$ cat config.mk
export PLATFORM = ihp-sg13g2
export DESIGN_NAME = code_loader
export DESIGN_NICKNAME = d
export VERILOG_FILES = /design/src/rtl/code_loader.sv
export SDC_FILE = /design/constraint.sdc
export NUM_CORES = 1
export LEC_CHECK = 0
export ABC_AREA = 1
export ABC_CLOCK_PERIOD_IN_PS = 2300
export BUFFER_PORTS_ARGS = -buffer_cell sg13g2_buf_2
export CORE_MARGIN = 30
export CORE_UTILIZATION = 35
export CTS_CLUSTER_DIAMETER = 40
export DETAILED_ROUTE_END_ITERATION = 16
export PLACE_DENSITY = 0.54
export SLEW_MARGIN = 0
export SYNTH_ARGS = -nofsm -noshare
export SYNTH_HDL_FRONTEND = slang
export SYNTH_SLANG_ARGS = --single-unit
$ cat constraint.sdc
create_clock -name i_clk -period 2.3 [get_ports i_clk]
set_clock_uncertainty 0.2 [all_clocks]
set_input_delay 0.345 -clock i_clk [delete_from_list [all_inputs] [get_ports i_clk]]
set_output_delay 0.345 -clock i_clk [all_outputs]
set_load 0.03 [all_outputs]
$ cat src/rtl/code_loader.sv
// Byte-serial loader for the 256x16 code memory: COUNT, then HI/LO pairs, CPU held while loading.
// Optional trailing zero-sum checksum byte when CODE_LOADER_CHECKSUM_EN is defined.
module code_loader #(
    parameter logic [7:0]  START_ADDR     = 8'h00,
    parameter int unsigned TIMEOUT_CYCLES = 1000000
) (
    input  logic        i_clk,
    input  logic        i_rst_n,
    input  logic        i_load,
    input  logic [7:0]  i_rx_data,
    input  logic        i_rx_valid,
    output logic        o_rx_ready,
    output logic [7:0]  o_mem_address,
    output logic [15:0] o_mem_data,
    output logic        o_mem_we,
    output logic        o_cpu_halt,
    output logic        o_busy,
    output logic        o_done,
    output logic        o_error
);
    localparam int TW = $clog2(TIMEOUT_CYCLES + 1);
    localparam logic [TW-1:0] TMO_LAST = TW'(TIMEOUT_CYCLES - 1);

    typedef enum logic [2:0] {
        S_IDLE, S_COUNT, S_HI, S_LO, S_WRITE,
`ifdef CODE_LOADER_CHECKSUM_EN
        S_CHECK,
`endif
        S_FINISH
    } state_t;

    state_t         r_state, w_next;
    logic [7:0]     r_count, r_idx, r_hi, r_addr;
    logic [15:0]    r_data;
    logic           r_error;
    logic [TW-1:0]  r_tmo;
    logic           w_rx_state, w_xfer, w_tmo_hit, w_last, w_chk_bad;

`ifdef CODE_LOADER_CHECKSUM_EN
    logic [7:0]     r_sum;
    assign w_rx_state = (r_state == S_COUNT) || (r_state == S_HI) ||
                        (r_state == S_LO) || (r_state == S_CHECK);
    assign w_chk_bad  = (r_state == S_CHECK) && w_xfer && (8'(r_sum + i_rx_data) != 8'h00);
`else
    assign w_rx_state = (r_state == S_COUNT) || (r_state == S_HI) || (r_state == S_LO);
    assign w_chk_bad  = 1'b0;
`endif

    assign w_xfer    = i_rx_valid && w_rx_state;
    assign w_tmo_hit = w_rx_state && !w_xfer && (r_tmo == TMO_LAST);
    // COUNT of 0 means 256 words: 0 - 1 wraps to index 8'hFF
    assign w_last    = (r_idx == 8'(r_count - 8'd1));

    assign o_rx_ready    = w_rx_state;
    assign o_mem_we      = (r_state == S_WRITE);
    assign o_done        = (r_state == S_FINISH);
    assign o_busy        = (r_state != S_IDLE);
    assign o_cpu_halt    = (r_state != S_IDLE);
    assign o_error       = r_error;
    assign o_mem_address = r_addr;
    assign o_mem_data    = r_data;

    always_comb begin
        w_next = r_state;
        case (r_state)
            S_IDLE:   if (i_load) w_next = S_COUNT;
            S_COUNT:  if (w_xfer) w_next = S_HI;
            S_HI:     if (w_xfer) w_next = S_LO;
            S_LO:     if (w_xfer) w_next = S_WRITE;
`ifdef CODE_LOADER_CHECKSUM_EN
            S_WRITE:  w_next = w_last ? S_CHECK : S_HI;
            S_CHECK:  if (w_xfer) w_next = w_chk_bad ? S_IDLE : S_FINISH;
`else
            S_WRITE:  w_next = w_last ? S_FINISH : S_HI;
`endif
            S_FINISH: w_next = S_IDLE;
            default:  w_next = S_IDLE;
        endcase
        if (w_tmo_hit) w_next = S_IDLE;
    end

    always_ff @(posedge i_clk or negedge i_rst_n) begin
        if (!i_rst_n) r_state <= S_IDLE;
        else          r_state <= w_next;
    end

    always_ff @(posedge i_clk or negedge i_rst_n) begin
        if (!i_rst_n) begin
            r_count <= '0;
            r_idx   <= '0;
            r_hi    <= '0;
            r_addr  <= '0;
            r_data  <= '0;
            r_error <= 1'b0;
            r_tmo   <= '0;
        end else begin
            if (r_state == S_IDLE && i_load) begin
                r_idx   <= '0;
                r_error <= 1'b0;
            end
            if (w_tmo_hit || w_chk_bad) r_error <= 1'b1;
            if (w_xfer && r_state == S_COUNT) r_count <= i_rx_data;
            if (w_xfer && r_state == S_HI)    r_hi    <= i_rx_data;
            // address/data change only on entry to WRITE so they hold between writes
            if (w_xfer && r_state == S_LO) begin
                r_data <= {r_hi, i_rx_data};
                r_addr <= 8'(START_ADDR + r_idx);
            end
            if (r_state == S_WRITE) r_idx <= r_idx + 8'd1;
            if (!w_rx_state || w_xfer || w_tmo_hit) r_tmo <= '0;
            else                                    r_tmo <= r_tmo + 1'b1;
        end
    end

`ifdef CODE_LOADER_CHECKSUM_EN
    always_ff @(posedge i_clk or negedge i_rst_n) begin
        if (!i_rst_n)                          r_sum <= '0;
        else if (r_state == S_IDLE && i_load)  r_sum <= '0;
        else if (w_xfer)                       r_sum <= 8'(r_sum + i_rx_data);
    end
`endif

endmodule

# == After elaboration in Yosys (flattened, before gate mapping) ==
# Cells that the tools add are included.
# W data, S select, Z words.
# op_classes
n_eq_ne,11
n_reduce_logical,18
n_addsub,3
n_mux,12
# op_table
operator,n
$add A20 B1 Y20 const B,1
$eq A20 B20 Y1 const B,1
$mux W20,1
$mux W3,6
$mux W8,2
$pmux W3 S5,1
$ne A3 B3 Y1 const B,4
$add A8 B1 Y8 const B,1
$eq A8 B8 Y1,1
$sub A8 B1 Y8 const B,1
$logic_and A1 B1 Y1,7
$eq A3 B2 Y1 const B,2
$eq A3 B3 Y1 const B,2
$logic_or A1 B1 Y1,4
$reduce_and A4 Y1,1
$reduce_bool A2 Y1,2
$eq A3 B1 Y1 const B,1
$logic_not A3 Y1,1
$reduce_bool A3 Y1,1
$logic_not A1 Y1,2
$mux W1,2
# word_totals
inputBits,12
regBits,72

# == Logic depth before layout (Yosys ltp) ==
# Gate-level depths: netlist (run 1).
# logic_depth
word_depth,9
ltp_mapped,12

# == Worst setup path before layout (run 1) ==
# OpenSTA, ideal clock, no wires.
# synth_timing
path_kind,register -> register
from,reg r_state[0]
to,reg r_state[1]
arrival_ns,1.395
path_buffers,0
t_required_ns,1.971
period_less_slack_ns,1.723
setup_slack_ns,0.577
setup_time_ns,0.129
path_stages_with_launch,13
path_cell_list,dfrbpq_1 -> nor2_1 -> nor2_1 -> inv_1 -> nor2_1 -> inv_1 -> nor4_1 -> nor2_1 -> inv_2 -> o21ai_1 -> nor2_1 -> nand2_1 -> o21ai_1
# synth_between
elab_chain_cells,9
# synth_rtl
item,line_no,text
start: declaration,32,"state_t r_state, w_next;"
start signal: assignment,84,else r_state <= w_next;
$eq A3 B1 Y1 / $eq A3 B2 Y1 (equally long branches),45,assign w_rx_state = (r_state == S_COUNT) || (r_state == S_HI) || (r_state == S_LO);
$logic_or A1 B1 Y1,45,
$logic_or A1 B1 Y1 *,45,
named net o_rx_ready,12,"output logic o_rx_ready,"
$logic_and A1 B1 Y1,49,assign w_xfer = i_rx_valid && w_rx_state;
$logic_not A1 Y1,50,assign w_tmo_hit = w_rx_state && !w_xfer && (r_tmo == TMO_LAST);
$logic_and A1 B1 Y1 (2 in a row),50,
$ne A3 B3 Y1 (no line),-,
$reduce_and A4 Y1 (no line),-,
# The timed path passes the listed nets; every way through them passes the cells marked *.
# A chain may end at the register's enable or synchronous reset.

# == Worst setup path after layout (run 1) ==
# layout_timing
from,reg r_tmo[0]
to,reg r_tmo[3]
# layout_between
elab_chain_cells,4
# layout_rtl
item,line_no,text
start: declaration,36,logic [TW-1:0] r_tmo;
start signal: assignment,111,else r_tmo <= r_tmo + 1'b1;
branches (longest 3 deep; another with $add A20 B1 Y20),-,
$mux W20 *,110,if (!w_rx_state || w_xfer || w_tmo_hit) r_tmo <= '0;
# Every way passes the cells marked *.

==> out/summary.txt, run 1 <==
DRT Wirelength = 9980 µm
Worst EP required = 2.31 ns
H-tree Lvls = 4
failing checks = fanout limit
iteration count of the initial detailed-routing pass = 4
Antenna Nets Post-Route = 0
Die ar. = 36000 µm²
min cycle time layout = 1.88 ns
max-fanout violation count = 1
CTS-repair resized insts = 0
critical-path maximum fanout = 8
# DRC = 0
Max Clk Rate = 531 MHz
root buf cell = buf_4
Setup crit start kind = flop
Core Rows = 34
maxcap violations = 0
Max VDD drop = 3.55 mV
Pwr Total = 0.00424 W
Worst-path clk slew = 0.03 ns
Max transition margin = 90.0%
setup tns final = 0 ns
DIE WIDTH = 190 µm
CP cell instances = nand3_1 -> nor3_2 -> nand2_1 -> nor4_1 -> nor2_1 -> inv_2 -> buf_2 -> buf_1 -> nor3_1
Area Growth Syn to Fin = 15.3%
CTS tree = built
critical path arrival = 1.89 ns
synthesized area = 5900 µm²
Ys Warns = 1
setup bufs post-CTS = 0
Power Dens Cells = 623 nW/µm²
vias per cell = 5.65
status = complete, but fails checks
fraction of layout cells with a size suffix above 1 = 16.8%
most frequent cells in the layout = dfrbpq_1 (72), nor2_1 (55), inv_1 (52)
Lkg Pwr = 645 nW
final slew viol count = 0
Worst path max stage delay = 0.27 ns
Initial DRC Count = 66
Placement Setup Slack = 0.398 ns
via count = 2425
Die Ht = 190 µm
final setup fails = 0
Yosys top cell by area = dfrbpq_1
Clk Latency, worst-skew pair = 0.33 ns
family with the most delay on the worst path = simple AND/OR/NAND/NOR gates
Bufs on Longest Clock Path = 2
RSZ-0062 raised after global routing = false
diode count = 0
Worst Path Buf+Inv = 3
CP Capture Type = flop
GRT Util Overall = 3.89%
syn avg cell area = 16.9 µm²
wire per inst = 23.3 µm
#FFs+latches synth = 72
HP Class = in2reg
vias in the first global route = 2566
Synth area leaders = dfrbpq_1 (60%), nor2_1 (6.8%), o21ai_1 (4.8%)
initial antenna violation count = 0
nets@finish = 435
Tightest Pin Transition = 0.251 ns
largest net degree at the start of global routing = 17
Synth cell types = 25
top cell type's share of synthesized area = 59.8%
HPWL Detailed = 7740 µm
slowest CP cell = nor4_1
Final Hold Vio Count = 0
Syn Inst Count = 350
setup ws final = 0.415 ns
fin crit share = 81.9%
sequential-to-total area share from yosys stat = 59.8%
GRT Residual Overflow = 0
total CTS buffers = 17
global-route wire length before repair = 15800 µm
I/O pins = 42
Hold WS = 0.0358 ns
Setup Crit Path Kind = reg2reg
Initial Util = 35.4%
hold_buf cts = 0
# Taps = 0
CTS sink cnt = 72
syn_nets = 362
CORE AREA = 16700 µm²
fillers = 1044
Port Buffer Count = 41
RePlAce Congestion = 0.509
commonest non-fill, non-tap cell in the layout = dfrbpq_1
==> path summary, 6_finish.rpt <==
kind | startpoint | endpoint | slack [ns] | cells after the start
setup / recovery | r_tmo[0]$_DFF_PN0_ | r_tmo[3]$_DFF_PN0_ | 0.42 | 9
hold / removal | i_rx_data[5] | o_mem_data[5]$_DFFE_PN0P_ | 0.04 | 3
setup reg to reg | r_tmo[0]$_DFF_PN0_ | r_tmo[3]$_DFF_PN0_ | 0.42 | 9
hold reg to reg | r_tmo[0]$_DFF_PN0_ | r_tmo[0]$_DFF_PN0_ | 0.09 | 1
max in group asynchronous | i_rst_n | o_mem_data[6]$_DFFE_PN0P_ | 1.31 | 3
min in group asynchronous | i_rst_n | o_mem_address[5]$_DFFE_PN0P_ | 0.05 | 1
==> state kept, by name, indices dropped and copies added (netlist names) <==
name / cells
r_tmo: 20
r_hi: 8
r_count: 8
r_idx: 8
o_mem_address: 8
o_mem_data: 16
o_error: 1
r_state: 3
==> through the flow <==
step | util (%) | cells | instance area, µm²
2_1_floorplan | - | 350 | 5900
3_3_place_gp | 38.2 | 404 | 6370
3_5_place_dp | 38.2 | 404 | 6370
4_1_cts | 40.9 | 429 | 6810
5_1_grt | 40.9 | 429 | 6810
6_report | 40.9 | 429 | 6810
==> cell type report <==
cell class                      instances  area (µm²)  area share (%)
Sequential cell                        72        3530            51.8
Clock inverter                          8        43.5           0.640
Timing Repair Buffer                   64         541            7.94
Inverter                               46         254            3.73
Clock buffer                           17         392            5.76
Multi-Input combinational cell        222        2050            30.1
==> cell families (layout without fill, tap and decap cells) <==
logic type,after synthesis,count (layout),synth area share [%]
buf+inv,56,135,5.53
compound gates,54,54,8.45
flops,72,72,59.8
xor+xnor,9,9,2.21
mux,9,9,2.77
simple gates,150,150,21.3
==> power breakdown <==
part           switching (W)  internal (W)
Sequential          0.000143       0.00220
Combinational       0.000625      0.000393
Clock               0.000339      0.000533
Total                0.00111       0.00313
==> cell usage after synthesis <==
library cell,instances
inv_1,44
mux2_1,9
nand2b_1,6
nand4_1,3
and3_1,1
nor4_1,4
nor3_1,19
dfrbpq_1,72
nor3_2,4
a21oi_1,21
nand3_1,8
xnor2_1,8
a21oi_2,1
nand2_2,2
nor2b_2,2
buf_1,10
xor2_1,1
nor2b_1,6
nand2_1,38
nor2_1,55
a21o_1,1
nand2b_2,1
o21ai_1,31
inv_2,2
nor2_2,1
==> worst min-delay path, delay by kind of cell <==
family / cells / cell delay, ns
buf+inv: 2 / 0.12
compound gates: 1 / 0.06
==> routing by layer <==
metal / global-route usage, % / vias up / routed length [µm]
Metal5: 0 / - / 0
Metal4: 0 / 0 / 41
Metal3: 6.85 / 14 / 4770
Metal2: 8.92 / 1076 / 5170
Metal1: - / 1335 / -
(Power assumes the default switching activity.)
==> run 2, diff against run 1 <==
--- a/config.mk
+++ b/config.mk
@@ -6,13 +6,13 @@
 export NUM_CORES = 1
 export LEC_CHECK = 0
 export ABC_AREA = 1
-export ABC_CLOCK_PERIOD_IN_PS = 2300
+export ABC_CLOCK_PERIOD_IN_PS = 1600
 export BUFFER_PORTS_ARGS = -buffer_cell sg13g2_buf_2
 export CORE_MARGIN = 30
 export CORE_UTILIZATION = 35
 export CTS_CLUSTER_DIAMETER = 40
 export DETAILED_ROUTE_END_ITERATION = 16
-export PLACE_DENSITY = 0.54
+export PLACE_DENSITY = 0.56
 export SLEW_MARGIN = 0
 export SYNTH_ARGS = -nofsm -noshare
 export SYNTH_HDL_FRONTEND = slang
==> constraint.sdc (replaced) <==
create_clock -name i_clk -period 1.6 [get_ports i_clk]
set_clock_uncertainty 0.2 [all_clocks]
set_input_delay 0.24 -clock i_clk [delete_from_list [all_inputs] [get_ports i_clk]]
set_output_delay 0.24 -clock i_clk [all_outputs]
set_load 0.03 [all_outputs]
==> run 2 against run 1 <==
  * The run ends with fanout limit, setup timing unresolved
  * Sequential power grew 44%
  * Sequential share of layout area shrank 3.5 points
  * Design area grew 7.3%
  * Routed wire length grew 4.4%
  * Register-to-register slack lost 0.44 ns
  * Setup slack lost 0.44 ns
  * Global-route usage grew 0.16 points
  * Final cell count grew 8.4%
  * Clock power grew 45%
  * Largest cell class unchanged
==> out/summary.txt, run 2 (synthesized netlist as in run 1, its figures left out) <==
status = complete, but fails checks
failing checks = fanout limit, setup timing
most frequent cells in the layout = dfrbpq_1 (69), inv_1 (51), nor2_1 (49)
I/O pins = 42
final setup fails = 1
CORE AREA = 16700 µm²
# Taps = 0
CP Capture Type = flop
Worst Path Buf+Inv = 0
min cycle time layout = 1.63 ns
Critical Path Start = r_tmo[0]$_DFF_PN0_
maxcap violations = 0
Gate power share = 25.1%
vias per cell = 5.50
Setup crit start kind = flop
Final Hold Vio Count = 0
routed wl Metal3 = 4820 µm
critical path capture point = r_tmo[19]$_DFF_PN0_
Pwr Total = 0.00622 W
final slew viol count = 0
Placed Cells = 421
fin crit share = 102%
Levels on crit path = 9
Worst-path clk slew = 0.03 ns
DRT Wirelength = 10400 µm
total CTS buffers = 17
setup ws final = -0.0256 ns
RePlAce Congestion = 0.492
Biggest register = r_tmo
initial antenna violation count = 0
family with the most delay on the worst path = simple AND/OR/NAND/NOR gates
nets@finish = 471
Die Ht = 190 µm
NetSw = 0.00165 W
Initial DRC Count = 103
Max Clk Rate = 615 MHz
Clk Latency, worst-skew pair = 0.33 ns
Area Growth Syn to Fin = 23.7%
CP cell instances = nand3_1 -> nor3_2 -> nand4_1 -> nor3_2 -> nand4_1 -> nor3_2 -> nand3_1 -> nand2_1 -> nor2b_2
vias in the first global route = 2688
Bufs on Longest Clock Path = 2
GRT Residual Overflow = 0
critical path arrival = 1.64 ns
Setup Crit Path Kind = reg2reg
GRT Util Overall = 4.05%
H-tree Lvls = 4
Clock power frac = 20.4%
Max VDD drop = 8.87 mV
Metal4 WL post-DR = 7 µm
launching point of the worst reg2reg path = r_tmo[0]$_DFF_PN0_
Metal2 wire length = 5590 µm
Top cell by count, worst path = nor3_2
Layout Cells excl Fill = 465
end-of-flow core utilization = 43.8%
Tightest Pin Transition = 0.251 ns
Max transition margin = 90.0%
r2r endpoint = r_tmo[19]$_DFF_PN0_
iteration count of the initial detailed-routing pass = 4
# DRC = 0
global-route wire length before repair = 16500 µm
Lkg Pwr = 619 nW
root buf cell = buf_4
diode count = 0
CTS tree = built
commonest non-fill, non-tap cell in the layout = dfrbpq_1
setup tns final = -0.0256 ns
slowest CP cell = dfrbpq_2
max reg flops = 20
CTS sink cnt = 72
Port Buffer Count = 41
max-fanout violation count = 1
r2r setup slk = -0.03 ns
Core Rows = 34
via count = 2557
critical-path maximum fanout = 4
Initial Util = 35.4%
DIE WIDTH = 190 µm
Sw Ratio = 26.5%
Int Pwr = 0.00457 W
HPWL Detailed = 7840 µm
wire per inst = 22.4 µm
RSZ-0062 raised after global routing = true
largest net degree at the start of global routing = 17
Die ar. = 36000 µm²
sequential share of power = 54.4%
fraction of layout cells with a size suffix above 1 = 21.3%
worst r2r path cells = 9
Worst EP required = 1.62 ns
Power Dens Cells = 851 nW/µm²
HP Class = reg2reg
Antenna Nets Post-Route = 0
Worst path max stage delay = 0.19 ns
-- run 2: cell types whose count changed in the layout (fill, tap and decap cells not counted), sizes merged --
cell,previous run,this run
buf,81,106
dlygate4sd3,0,11
-- run 2: worst min path at each step --
stage                             start             endpoint  cells past startpoint
global placement     r_tmo[0]$_DFF_PN0_   r_tmo[0]$_DFF_PN0_                      1
finish              r_hi[4]$_DFFE_PN0P_  r_hi[4]$_DFFE_PN0P_                      2
floorplan            r_tmo[0]$_DFF_PN0_   r_tmo[0]$_DFF_PN0_                      1
detailed placement   r_tmo[0]$_DFF_PN0_   r_tmo[0]$_DFF_PN0_                      1
global route        r_hi[4]$_DFFE_PN0P_  r_hi[4]$_DFFE_PN0P_                      2
CTS                 r_hi[4]$_DFFE_PN0P_  r_hi[4]$_DFFE_PN0P_                      2
-- run 2: timing repair --
action,in CTS,in global routing
endpoints found under the hold margin,29,0
setup endpoints to repair,6,16
resized for setup,2,16
setup buffers,8,1
cloned,0,0
hold buffers,11,0
pin swaps,2,7
-- run 2: tightest hold or removal path, delay by kind of cell, from the launching register on --
family	cells	cell delay, ns
and+or+nand+nor	1	0.04
AOI/OAI and AO/OA	1	0.04
DFF	1	0.18
-- run 2: power groups by stage --
stage | sequential (W) | combinational [W] | clock, W
2_1_floorplan | 0.00361 | 0.000785 | 0
3_3_place_gp | 0.00340 | 0.00152 | 0
3_5_place_dp | 0.00341 | 0.00153 | 0
4_1_cts | 0.00338 | 0.00158 | 0.00130
5_1_grt | 0.00343 | 0.00174 | 0.00137
6_report | 0.00338 | 0.00156 | 0.00127
-- run 2: cell type report --
cell class | instances | area (µm²)
clock buffer | 17 | 392
inverter | 46 | 256
fill | 1032 | 9350
multi-input combinational | 222 | 2140
sequential | 72 | 3530
timing repair buffer | 100 | 943
clock inverter | 8 | 43.5
-- run 2: metrics by stage --
stage	area [µm²]	hold WS [ns]	worst slack, ns
floorplan	5920	0.0481	-0.0538
finish	7300	0.0907	-0.0256
CTS	7230	0.0919	0.000480
global placement	6550	0.0588	0.0241
detailed placement	6550	0.0676	-0.0293
global route	7300	0.103	-0.197
-- run 2: routing by layer --
layer	share of wire [%]	GRT usage, %	vias up
Metal5	0	0	-
Metal3	46	6.73	4
Metal1	-	-	1411
Metal2	54	9.80	1142
Metal4	0.067	0	0
==> run 3, diff against run 2 <==
--- a/config.mk
+++ b/config.mk
@@ -6,13 +6,13 @@
 export NUM_CORES = 1
 export LEC_CHECK = 0
 export ABC_AREA = 1
-export ABC_CLOCK_PERIOD_IN_PS = 1600
+export ABC_CLOCK_PERIOD_IN_PS = 1900
 export BUFFER_PORTS_ARGS = -buffer_cell sg13g2_buf_2
 export CORE_MARGIN = 30
 export CORE_UTILIZATION = 35
 export CTS_CLUSTER_DIAMETER = 40
 export DETAILED_ROUTE_END_ITERATION = 16
-export PLACE_DENSITY = 0.56
+export PLACE_DENSITY = 0.54
 export SLEW_MARGIN = 0
 export SYNTH_ARGS = -nofsm -noshare
 export SYNTH_HDL_FRONTEND = slang
==> constraint.sdc (replaced) <==
create_clock -name i_clk -period 1.9 [get_ports i_clk]
set_clock_uncertainty 0.2 [all_clocks]
set_input_delay 0.285 -clock i_clk [delete_from_list [all_inputs] [get_ports i_clk]]
set_output_delay 0.285 -clock i_clk [all_outputs]
set_load 0.03 [all_outputs]
==> run 3 against run 2 <==
  * The flow finishes with violations (fanout limit)
  * Total power fell by 17%
  * Hold slack worse by 0.027 ns
  * Global-route usage about the same
  * Die area stayed put
  * Sequential share of layout area grew 1.7 points
  * Via count is 2.5% lower
  * Routed wire length is 1.3% lower
  * Clock power is 17% lower
  * Count of clock-buffer cells in the layout is the same
  * Register-to-register slack improved by 0.19 ns
  * Critical path depth is the same
  * Largest power group unchanged
==> out/summary.txt, run 3 (synthesized netlist as in run 1, its figures left out) <==
min cycle time layout = 1.74 ns
Post-DP Area = 6440 µm²
critical path arrival = 1.76 ns
CTS tree = built
CP Capture Type = flop
Port Buffer Count = 41
Bufs on Longest Clock Path = 2
setup ws final = 0.164 ns
I/O pins = 42
Placement Setup Slack = 0.122 ns
family with the most delay on the worst path = simple AND/OR/NAND/NOR gates
status = complete, but fails checks
maxcap violations = 0
DIE WIDTH = 190 µm
vias per cell = 5.55
Setup crit start kind = flop
CTS sink cnt = 72
vias in the first global route = 2683
Tightest Pin Transition = 0.338 ns
CTS-repair resized insts = 0
# DRC = 0
Placed Cells = 413
largest net degree at the start of global routing = 17
Top cell by count, worst path = nor3_2
max-fanout violation count = 1
diode count = 0
Clk Latency, worst-skew pair = 0.34 ns
CP cell instances = nand3_1 -> nor3_2 -> nand4_1 -> nor3_2 -> nand4_1 -> nor3_2 -> nand3_1 -> nand2_1 -> nor2b_2
Lkg Pwr = 633 nW
setup tns final = 0 ns
critical-path maximum fanout = 5
RSZ-0062 raised after global routing = false
GRT Residual Overflow = 0
commonest non-fill, non-tap cell in the layout = dfrbpq_1
launching point of the worst reg2reg path = r_tmo[0]$_DFF_PN0_
iteration count of the initial detailed-routing pass = 4
Hold WS = 0.0640 ns
root buf cell = buf_4
Initial DRC Count = 82
Max Clk Rate = 576 MHz
slowest CP cell = dfrbpq_1
fraction of layout cells with a size suffix above 1 = 16.0%
Worst Path Buf+Inv = 0
Area Growth Syn to Fin = 19.3%
Worst path max stage delay = 0.21 ns
Core Rows = 34
total CTS buffers = 17
Setup Crit Path Kind = reg2reg
Layout Cells excl Fill = 449
CORE AREA = 16700 µm²
Biggest register = r_tmo
GRT Util Overall = 4.09%
Max VDD drop = 10.7 mV
most frequent cells in the layout = dfrbpq_1 (72), nor2_1 (55), inv_1 (52)
HP Class = in2async
Max transition margin = 86.5%
Critical Path Start = r_tmo[0]$_DFF_PN0_
initial antenna violation count = 0
wire per inst = 22.9 µm
HPWL Detailed = 7980 µm
Worst-path clk slew = 0.03 ns
Final Hold Vio Count = 0
final slew viol count = 0
DRT Wirelength = 10300 µm
RePlAce Congestion = 0.506
global-route wire length before repair = 16600 µm
Die Ht = 190 µm
Die ar. = 36000 µm²
final setup fails = 0
nets@finish = 455
H-tree Lvls = 4
max reg flops = 20
final non-filler cell area = 7040 µm²
Antenna Nets Post-Route = 0
Power Dens Cells = 733 nW/µm²
Worst EP required = 1.92 ns
# Taps = 0
fin crit share = 91.4%
failing checks = fanout limit
Initial Util = 35.4%
via count = 2492
## run 3: cell count changes in the layout (fill, tap and decap cells not counted), sizes merged
cell         before  now
dlygate4sd3      11   10
buf             106   91
## run 3: layer usage
metal / global-route usage [%] / wire length [µm] / part of all wire, %
Metal2: 9.57 / 5360 / 52
Metal3: 7.03 / 4880 / 47
Metal4: 0 / 42 / 0.41
Metal5: 0 / 0 / 0
## run 3: worst register-to-register path: cells and delay by family (launching register included)
kind / cells / stage delay (ns)
and+or+nand+nor: 9 / 1.21
DFF: 1 / 0.21
## run 3: path summary, 6_finish.rpt
check | end | slack [ns] | cells after the start
setup / recovery | r_tmo[19]$_DFF_PN0_ | 0.16 | 9
hold / removal | o_mem_address[6]$_DFFE_PN0P_ | 0.06 | 2
setup reg to reg | r_tmo[19]$_DFF_PN0_ | 0.16 | 9
hold reg to reg | r_hi[2]$_DFFE_PN0P_ | 0.09 | 2
max in group asynchronous | r_hi[6]$_DFFE_PN0P_ | 1.08 | 3
min in group i_clk | r_hi[2]$_DFFE_PN0P_ | 0.09 | 2
## run 3: layout make-up
| type | count | area [µm²] |
|---|---|---|
| clock buffer | 17 | 392 |
| clock inverter | 8 | 43.5 |
| fill | 1041 | 9610 |
| inverter | 46 | 254 |
| multi-input combinational | 222 | 2050 |
| sequential | 72 | 3530 |
| timing repair buffer | 84 | 777 |
## run 3: power breakdown
part,total [W],switching (W),internal (W)
registers,0.00285,0.000181,0.00267
clock network,0.00106,0.000411,0.000647
logic,0.00125,0.000762,0.000489
## run 3: metrics by stage
step                total power (W)  utilization, %
detailed placement          0.00413            38.6
global route                0.00544            42.3
floorplan                   0.00369               -
CTS                         0.00522            42.2
finish                      0.00516            42.3
global placement            0.00411            38.6
## run 3: what timing repair did
item | CTS | global route
hold endpoints to repair | 25 | 0
hold buffers | 10 | 0
setup buffers | 0 | 1
endpoints found under the setup margin | 0 | 4
